**src/rtl/io_terminal_pkg.sv**
```systemverilog
// Shared types and sizing helpers for the io_terminal serial I/O responder.
package io_terminal_pkg;

    typedef enum logic [2:0] {
        RxIdle,
        RxStart,
        RxData,
        RxStop,
        RxWaitHigh
    } rx_state_t;

    typedef enum logic [1:0] {
        TxIdle,
        TxStart,
        TxData,
        TxStop
    } tx_state_t;

    localparam int unsigned DEF_CLKS_PER_BIT = 16;
    localparam int unsigned DEF_DATA_W       = 8;

    // Counter width for a range of n values; never narrower than one bit.
    function automatic int unsigned width_for(input int unsigned n);
        return (n > 1) ? $clog2(n) : 1;
    endfunction

endpackage

```
**src/rtl/io_terminal_sync2.sv**
```systemverilog
// Two-flop synchroniser for an idle-high asynchronous input; resets to 1.
module io_terminal_sync2 (
    input  logic clk,
    input  logic reset,
    input  logic d,
    output logic q
);

    logic meta;

    always_ff @(posedge clk or negedge reset) begin
        if (!reset) begin
            meta <= 1'b1;
            q    <= 1'b1;
        end else begin
            meta <= d;
            q    <= meta;
        end
    end

endmodule

```
**src/rtl/io_terminal.sv**
```systemverilog
// Peripheral side of the INP/OUT instructions: serial receiver into INPR with FGI,
// serial transmitter from OUTR with FGO, and the registered interrupt request.
module io_terminal
    import io_terminal_pkg::*;
#(
    parameter int unsigned CLKS_PER_BIT = DEF_CLKS_PER_BIT,
    parameter int unsigned DATA_W       = DEF_DATA_W
) (
    input  logic              clk,
    input  logic              reset,
    input  logic              rxd,
    output logic              txd,
    output logic [DATA_W-1:0] inpr,
    output logic              fgi,
    input  logic              inp_ack,
    input  logic [DATA_W-1:0] outr_in,
    input  logic              out_ld,
    output logic              fgo,
    input  logic              ien,
    output logic              irq,
    output logic              rx_overrun,
    output logic              rx_frame_err
);

    localparam int unsigned CNT_W = width_for(CLKS_PER_BIT);
    localparam int unsigned IDX_W = width_for(DATA_W);
    localparam logic [CNT_W-1:0] CNT_FULL = CNT_W'(CLKS_PER_BIT - 1);
    localparam logic [CNT_W-1:0] CNT_HALF = CNT_W'(CLKS_PER_BIT / 2 - 1);
    localparam logic [IDX_W-1:0] IDX_LAST = IDX_W'(DATA_W - 1);

    logic              rx_s, rx_prev_q;
    rx_state_t         rx_state_q, rx_state_d;
    logic [CNT_W-1:0]  rx_cnt_q, rx_cnt_d;
    logic [IDX_W-1:0]  rx_idx_q, rx_idx_d;
    logic [DATA_W-1:0] rx_shift_q, rx_shift_d;
    logic [DATA_W-1:0] inpr_q, inpr_d;
    logic              fgi_q, fgi_d, ovr_q, ovr_d, ferr_q, ferr_d;

    tx_state_t         tx_state_q, tx_state_d;
    logic [CNT_W-1:0]  tx_cnt_q, tx_cnt_d;
    logic [IDX_W-1:0]  tx_idx_q, tx_idx_d;
    logic [DATA_W-1:0] outr_q, outr_d;
    logic              txd_q, txd_d, fgo_q, fgo_d, irq_q;

    io_terminal_sync2 u_rx_sync (
        .clk   (clk),
        .reset (reset),
        .d     (rxd),
        .q     (rx_s)
    );

    always_ff @(posedge clk or negedge reset) begin
        if (!reset) begin
            rx_prev_q  <= 1'b1;
            rx_state_q <= RxIdle;
            rx_cnt_q   <= '0;
            rx_idx_q   <= '0;
            rx_shift_q <= '0;
            inpr_q     <= '0;
            fgi_q      <= 1'b0;
            ovr_q      <= 1'b0;
            ferr_q     <= 1'b0;
        end else begin
            rx_prev_q  <= rx_s;
            rx_state_q <= rx_state_d;
            rx_cnt_q   <= rx_cnt_d;
            rx_idx_q   <= rx_idx_d;
            rx_shift_q <= rx_shift_d;
            inpr_q     <= inpr_d;
            fgi_q      <= fgi_d;
            ovr_q      <= ovr_d;
            ferr_q     <= ferr_d;
        end
    end

    always_comb begin
        rx_state_d = rx_state_q;
        rx_cnt_d   = rx_cnt_q;
        rx_idx_d   = rx_idx_q;
        rx_shift_d = rx_shift_q;
        inpr_d     = inpr_q;
        fgi_d      = fgi_q;
        ovr_d      = ovr_q;
        ferr_d     = ferr_q;
        // The CPU acknowledge is applied before any stop-bit decision below.
        if (inp_ack) begin
            fgi_d  = 1'b0;
            ovr_d  = 1'b0;
            ferr_d = 1'b0;
        end
        unique case (rx_state_q)
            RxIdle: begin
                if (rx_prev_q && !rx_s) begin
                    rx_state_d = RxStart;
                    rx_cnt_d   = '0;
                end
            end
            RxStart: begin
                if (rx_cnt_q == CNT_HALF) begin
                    rx_cnt_d   = '0;
                    rx_idx_d   = '0;
                    rx_state_d = rx_s ? RxIdle : RxData;
                end else begin
                    rx_cnt_d = rx_cnt_q + CNT_W'(1);
                end
            end
            RxData: begin
                if (rx_cnt_q == CNT_FULL) begin
                    rx_cnt_d   = '0;
                    rx_shift_d = {rx_s, rx_shift_q[DATA_W-1:1]};
                    if (rx_idx_q == IDX_LAST) begin
                        rx_state_d = RxStop;
                    end else begin
                        rx_idx_d = rx_idx_q + IDX_W'(1);
                    end
                end else begin
                    rx_cnt_d = rx_cnt_q + CNT_W'(1);
                end
            end
            RxStop: begin
                if (rx_cnt_q == CNT_FULL) begin
                    rx_cnt_d = '0;
                    if (rx_s) begin
                        if (!fgi_d) begin
                            inpr_d = rx_shift_q;
                            fgi_d  = 1'b1;
                        end else begin
                            ovr_d = 1'b1;
                        end
                        rx_state_d = RxIdle;
                    end else begin
                        ferr_d     = 1'b1;
                        rx_state_d = RxWaitHigh;
                    end
                end else begin
                    rx_cnt_d = rx_cnt_q + CNT_W'(1);
                end
            end
            RxWaitHigh: begin
                if (rx_s) rx_state_d = RxIdle;
            end
            default: rx_state_d = RxIdle;
        endcase
    end

    always_ff @(posedge clk or negedge reset) begin
        if (!reset) begin
            tx_state_q <= TxIdle;
            tx_cnt_q   <= '0;
            tx_idx_q   <= '0;
            outr_q     <= '0;
            txd_q      <= 1'b1;
            fgo_q      <= 1'b1;
            irq_q      <= 1'b0;
        end else begin
            tx_state_q <= tx_state_d;
            tx_cnt_q   <= tx_cnt_d;
            tx_idx_q   <= tx_idx_d;
            outr_q     <= outr_d;
            txd_q      <= txd_d;
            fgo_q      <= fgo_d;
            irq_q      <= ien & (fgi_q | fgo_q);
        end
    end

    always_comb begin
        tx_state_d = tx_state_q;
        tx_cnt_d   = tx_cnt_q;
        tx_idx_d   = tx_idx_q;
        outr_d     = outr_q;
        txd_d      = txd_q;
        fgo_d      = fgo_q;
        unique case (tx_state_q)
            TxIdle: begin
                txd_d = 1'b1;
                if (out_ld && fgo_q) begin
                    outr_d     = outr_in;
                    fgo_d      = 1'b0;
                    tx_cnt_d   = '0;
                    txd_d      = 1'b0;
                    tx_state_d = TxStart;
                end
            end
            TxStart: begin
                if (tx_cnt_q == CNT_FULL) begin
                    tx_cnt_d   = '0;
                    tx_idx_d   = '0;
                    txd_d      = outr_q[0];
                    tx_state_d = TxData;
                end else begin
                    tx_cnt_d = tx_cnt_q + CNT_W'(1);
                end
            end
            TxData: begin
                if (tx_cnt_q == CNT_FULL) begin
                    tx_cnt_d = '0;
                    if (tx_idx_q == IDX_LAST) begin
                        txd_d      = 1'b1;
                        tx_state_d = TxStop;
                    end else begin
                        tx_idx_d = tx_idx_q + IDX_W'(1);
                        txd_d    = outr_q[tx_idx_q + IDX_W'(1)];
                    end
                end else begin
                    tx_cnt_d = tx_cnt_q + CNT_W'(1);
                end
            end
            TxStop: begin
                if (tx_cnt_q == CNT_FULL) begin
                    tx_cnt_d   = '0;
                    fgo_d      = 1'b1;
                    tx_state_d = TxIdle;
                end else begin
                    tx_cnt_d = tx_cnt_q + CNT_W'(1);
                end
            end
            default: tx_state_d = TxIdle;
        endcase
    end

    assign txd          = txd_q;
    assign inpr         = inpr_q;
    assign fgi          = fgi_q;
    assign fgo          = fgo_q;
    assign irq          = irq_q;
    assign rx_overrun   = ovr_q;
    assign rx_frame_err = ferr_q;

endmodule

```
**config.mk**
```make
export PLATFORM = ihp-sg13g2
export DESIGN_NAME = io_terminal
export DESIGN_NICKNAME = d
export VERILOG_FILES = /design/src/rtl/io_terminal_pkg.sv /design/src/rtl/io_terminal_sync2.sv /design/src/rtl/io_terminal.sv
export SDC_FILE = /design/constraint.sdc
export NUM_CORES = 1
export LEC_CHECK = 0
export BUFFER_PORTS_ARGS = -buffer_cell sg13g2_buf_2
export CORE_ASPECT_RATIO = 0.6
export CORE_UTILIZATION = 40
export CTS_BUF_LIST = sg13g2_buf_8
export DETAILED_ROUTE_END_ITERATION = 16
export PLACE_DENSITY = 0.63
export SLEW_MARGIN = 20
export SYNTH_ARGS = -nofsm -noshare
export SYNTH_HDL_FRONTEND = slang
export SYNTH_HIERARCHICAL = 1
export SYNTH_SLANG_ARGS = --single-unit
```
**constraint.sdc**
```tcl
create_clock -name clk -period 1.6 [get_ports clk]
set_input_delay 0.32 -clock clk [delete_from_list [all_inputs] [get_ports clk]]
set_output_delay 0.32 -clock clk [all_outputs]
set_load 0.01 [all_outputs]
```
==> metrics.md <==
| Metric | Value |
|---|---|
| Total track usage | 4.828% |
| Arrival time at the worst endpoint | 1.34 ns |
| Die extent in y | 115.4 um |
| CP Max Fanout | 8 |
| Port Buf Inserts | 27 |
| Reg-to-reg endpoint | rx_shift_q[0] |
| Post-place setup slack | 0.3245 ns |
| CP Capture Type | flop |
| CP cell instances | nand3_1, nor4_1, buf_2, mux2_1 |
| Finished Layout Cells | 263 |
| Hold Crit Depth | 0 |
| Crit Reg-Reg Startpoint | rx_cnt_q[0] |
| Mux contribution to synthesized area | 13.14% |
| Initial antenna violation count | 0 |
| # diodes | 0 |
| Leakage | 354.3 nW |
| Final Wtd Congestion | 0.4862 |
| Xor and xnor fraction of the mapped netlist area | 0.6737% |
| DRC Markers | 0 |
| RSZ-0062 raised after global routing | no |
| Final ANT Viol Nets | 0 |
| Final Skew | 0.002053 ns |
| Slowest stage delay, CP | 0.32 ns |
| Pins Over Slew Limit | 0 |
| Setup ws final | 0.3171 ns |
| Vias | 1617 |
| TritonRoute pass-1 iters | 3 |
| Vias in the first global route | 1742 |
| Worst-Margin Slew | 0.3460 ns |
| Starting Density | 42.72% |
| Syn Nets | 229 |
| Post-route clock period utilization | 80.18% |
| Max clock buf depth | 2 |
| CTS tree | done |
| Max-fanout violation count | 0 |
| Worst vdd ir | 8.384 mV |
| Power per standard cell area | 646.9 nW/um^2 |
| Setup Total Neg Slack | 0 ns |
| Syn_area_per_cell | 20.04 um^2 |
| Largest family of logic cells by synthesized area | multiplexers |
| # placed instances | 250 |
| Netlist cell types | 31 |
| Total congestion overflow | 0 |
| DP HPWL | 5023 um |
| Status | complete, no violations |
| DR iter-0 viols | 132 |
| Share of cells above drive strength 1 | 16.73% |
| # Taps | 0 |
| Seq/Total Area, Yosys | 59.12% |
| Worst Hold Class | flop to flop |
| Number of setup buffers added after CTS | 0 |
| Netlist Area Pre-Place | 4309 um^2 |
| Cell row count | 20 |
| Max cap viols | 0 |
| R2R depth | 4 |
| DR WL/cell | 24.92 um |
| Final Setup Violations | 0 |
| Worst-Skew Late Latency | 0.18 ns |
| Vias per std cell | 6.148 |
| Total CTS buffers | 9 |
| Worst hold endpoint | u_rx_sync/q |
| Die width | 169.0 um |
| R2r setup slk | 0.32 ns |
| Slew HR | 86.20% |
| Critical-path top delay cell | nor4_1 |
| H-tree depth | 3 |
| Simple-gate share of the synthesized area | 12.38% |
| Synth warn | 4 |
| Root buffer cell | buf_8 |
| Die ar. | 19500 um^2 |
| Layout Nets | 275 |
| Largest net degree at the start of global routing | 9 |
| Seq cells post-synth | 52 |
| Filler cells | 580 |
| Drt total wl | 6553 um |
| Post-CTS sizing | 0 |
| First-pass GRT wire length | 10580 um |
| Clock transition at the registers of the reported paths | 0.03 ns |
| Final instance area | 4826 um^2 |
| Area Growth Syn to Fin | 12.00% |
| Compound-cell area share of the yosys netlist | 10.69% |
| Num ports | 28 |
| Core ar. | 10090 um^2 |
| Final hold violation count | 0 |
| Tmin final | 1.283 ns |
| Hold-fix buffers, CTS | 0 |
| Critical path class | flop to flop |
| Setup crit start kind | flop |
| Hold Startpoint | u_rx_sync/meta |
| Post-Syn Instances | 215 |
| Placed Area | 4592 um^2 |
| Max Freq | 779.5 MHz |
| Count of clock tree sinks | 52 |
| Total power | 3.122 mW |
| Required @ worst endpoint | 1.66 ns |
==> routing by layer <==
metal	vias up	wire length [um]	global-route usage [%]
Metal1	885	-	-
Metal2	728	2886	9.522
Metal3	4	3658	9.675
Metal4	0	8	0
Metal5	-	0	0
==> worst max path at each step <==
stage	from	endpoint
2_1_floorplan	rx_cnt_q[0]	inpr[0]
3_3_place_gp	rx_cnt_q[0]	rx_shift_q[0]
3_5_place_dp	rx_cnt_q[0]	inpr[6]
4_1_cts	rx_cnt_q[0]	inpr[6]
5_1_grt	rx_cnt_q[0]	rx_shift_q[0]
6_report	rx_cnt_q[0]	rx_shift_q[0]
==> cell families (layout without fill, tap and decap cells) <==
family | after synthesis | count (layout)
compound gates | 47 | 47
mux | 30 | 30
simple gates | 60 | 60
flops | 52 | 52
buf+inv | 24 | 72
xor+xnor | 2 | 2
==> cell usage after synthesis <==
library cell  count  area, um^2
nand2_2           1       10.89
buf_8             1       23.59
xnor2_1           2       29.03
a221oi_1          3       43.55
buf_1             6       43.55
a22oi_1           1       10.85
a21o_1            3       38.10
mux2_1           28       508.0
and2_1            5       45.36
or3_1             1       12.70
nor2b_1           1       9.072
nand2_1          10       72.58
inv_2             2       14.52
and3_1            2       25.40
nor4_1            2       21.77
or2_1             2       18.14
nand3_1           4       36.29
a21oi_2           1       14.52
inv_1            14       76.20
nand4_1           4       43.55
nor3_2            1       16.33
mux2_2            1       19.96
nand2b_1          5       45.36
and4_1            1       14.52
nor3_1            5       45.36
nor2_1           16       116.1
mux4_1            1       38.10
a21oi_1          12       108.9
dfrbpq_1         52        2547
buf_4             1       14.52
o21ai_1          27       244.9
==> worst max-delay path: cells and delay by family (launching register included) <==
kind,cells,cell delay (ns)
simple gates,2,0.50
flops,1,0.24
buf+inv,1,0.24
mux,1,0.18
==> final cells by class <==
type	instances	area (um^2)	share of cell area (%)
inverters	16	90.72	1.880
clock buffers	9	212.3	4.399
repair buffers	43	364.7	7.556
multi-input cells	139	1589	32.93
clock inverters	4	21.77	0.4511
flip-flops and latches	52	2547	52.78
==> cells in the final DEF, fill, tap and decap left out <==
master and instances:
dfrbpq_1 52, buf_2 29, mux2_1 28, o21ai_1 27
inv_1 18, nor2_1 16, buf_1 14, a21oi_1 12
nand2_1 10, buf_8 9, and2_1 5, nand2b_1 5
nor3_1 5, nand3_1 4, nand4_1 4, a21o_1 3
a221oi_1 3, or2_1 2, and3_1 2, nor4_1 2
xnor2_1 2, inv_2 2, nand2_2 1, nor3_2 1
nor2b_1 1, a21oi_2 1, mux2_2 1, and4_1 1
a22oi_1 1, mux4_1 1, or3_1 1
==> sequential cells by signal, summed over array words and instances, names as in the netlist, 2 cells and up <==
signal and cells:
rx_shift_q 8, tx_state_q 2, rx_cnt_q 4, rx_state_q 3, tx_cnt_q 4, outr_q 8
rx_idx_q 3, inpr 8, tx_idx_q 3
==> report_power, final <==
group / switching [mW] / total, mW / internal (mW)
Clock: 0.312 / 0.733 / 0.421
Combinational: 0.176 / 0.347 / 0.171
Sequential: 0.0930 / 2.04 / 1.95
==> stage by stage <==
stage               hold WS [ns]  utilization, %
detailed placement        0.1921           45.52
global route              0.2049           47.84
finish                    0.1964           47.84
floorplan                 0.1836               -
CTS                       0.2005           47.84
global placement          0.1877           45.52
Note: power is estimated with default switching activity, not from simulation.
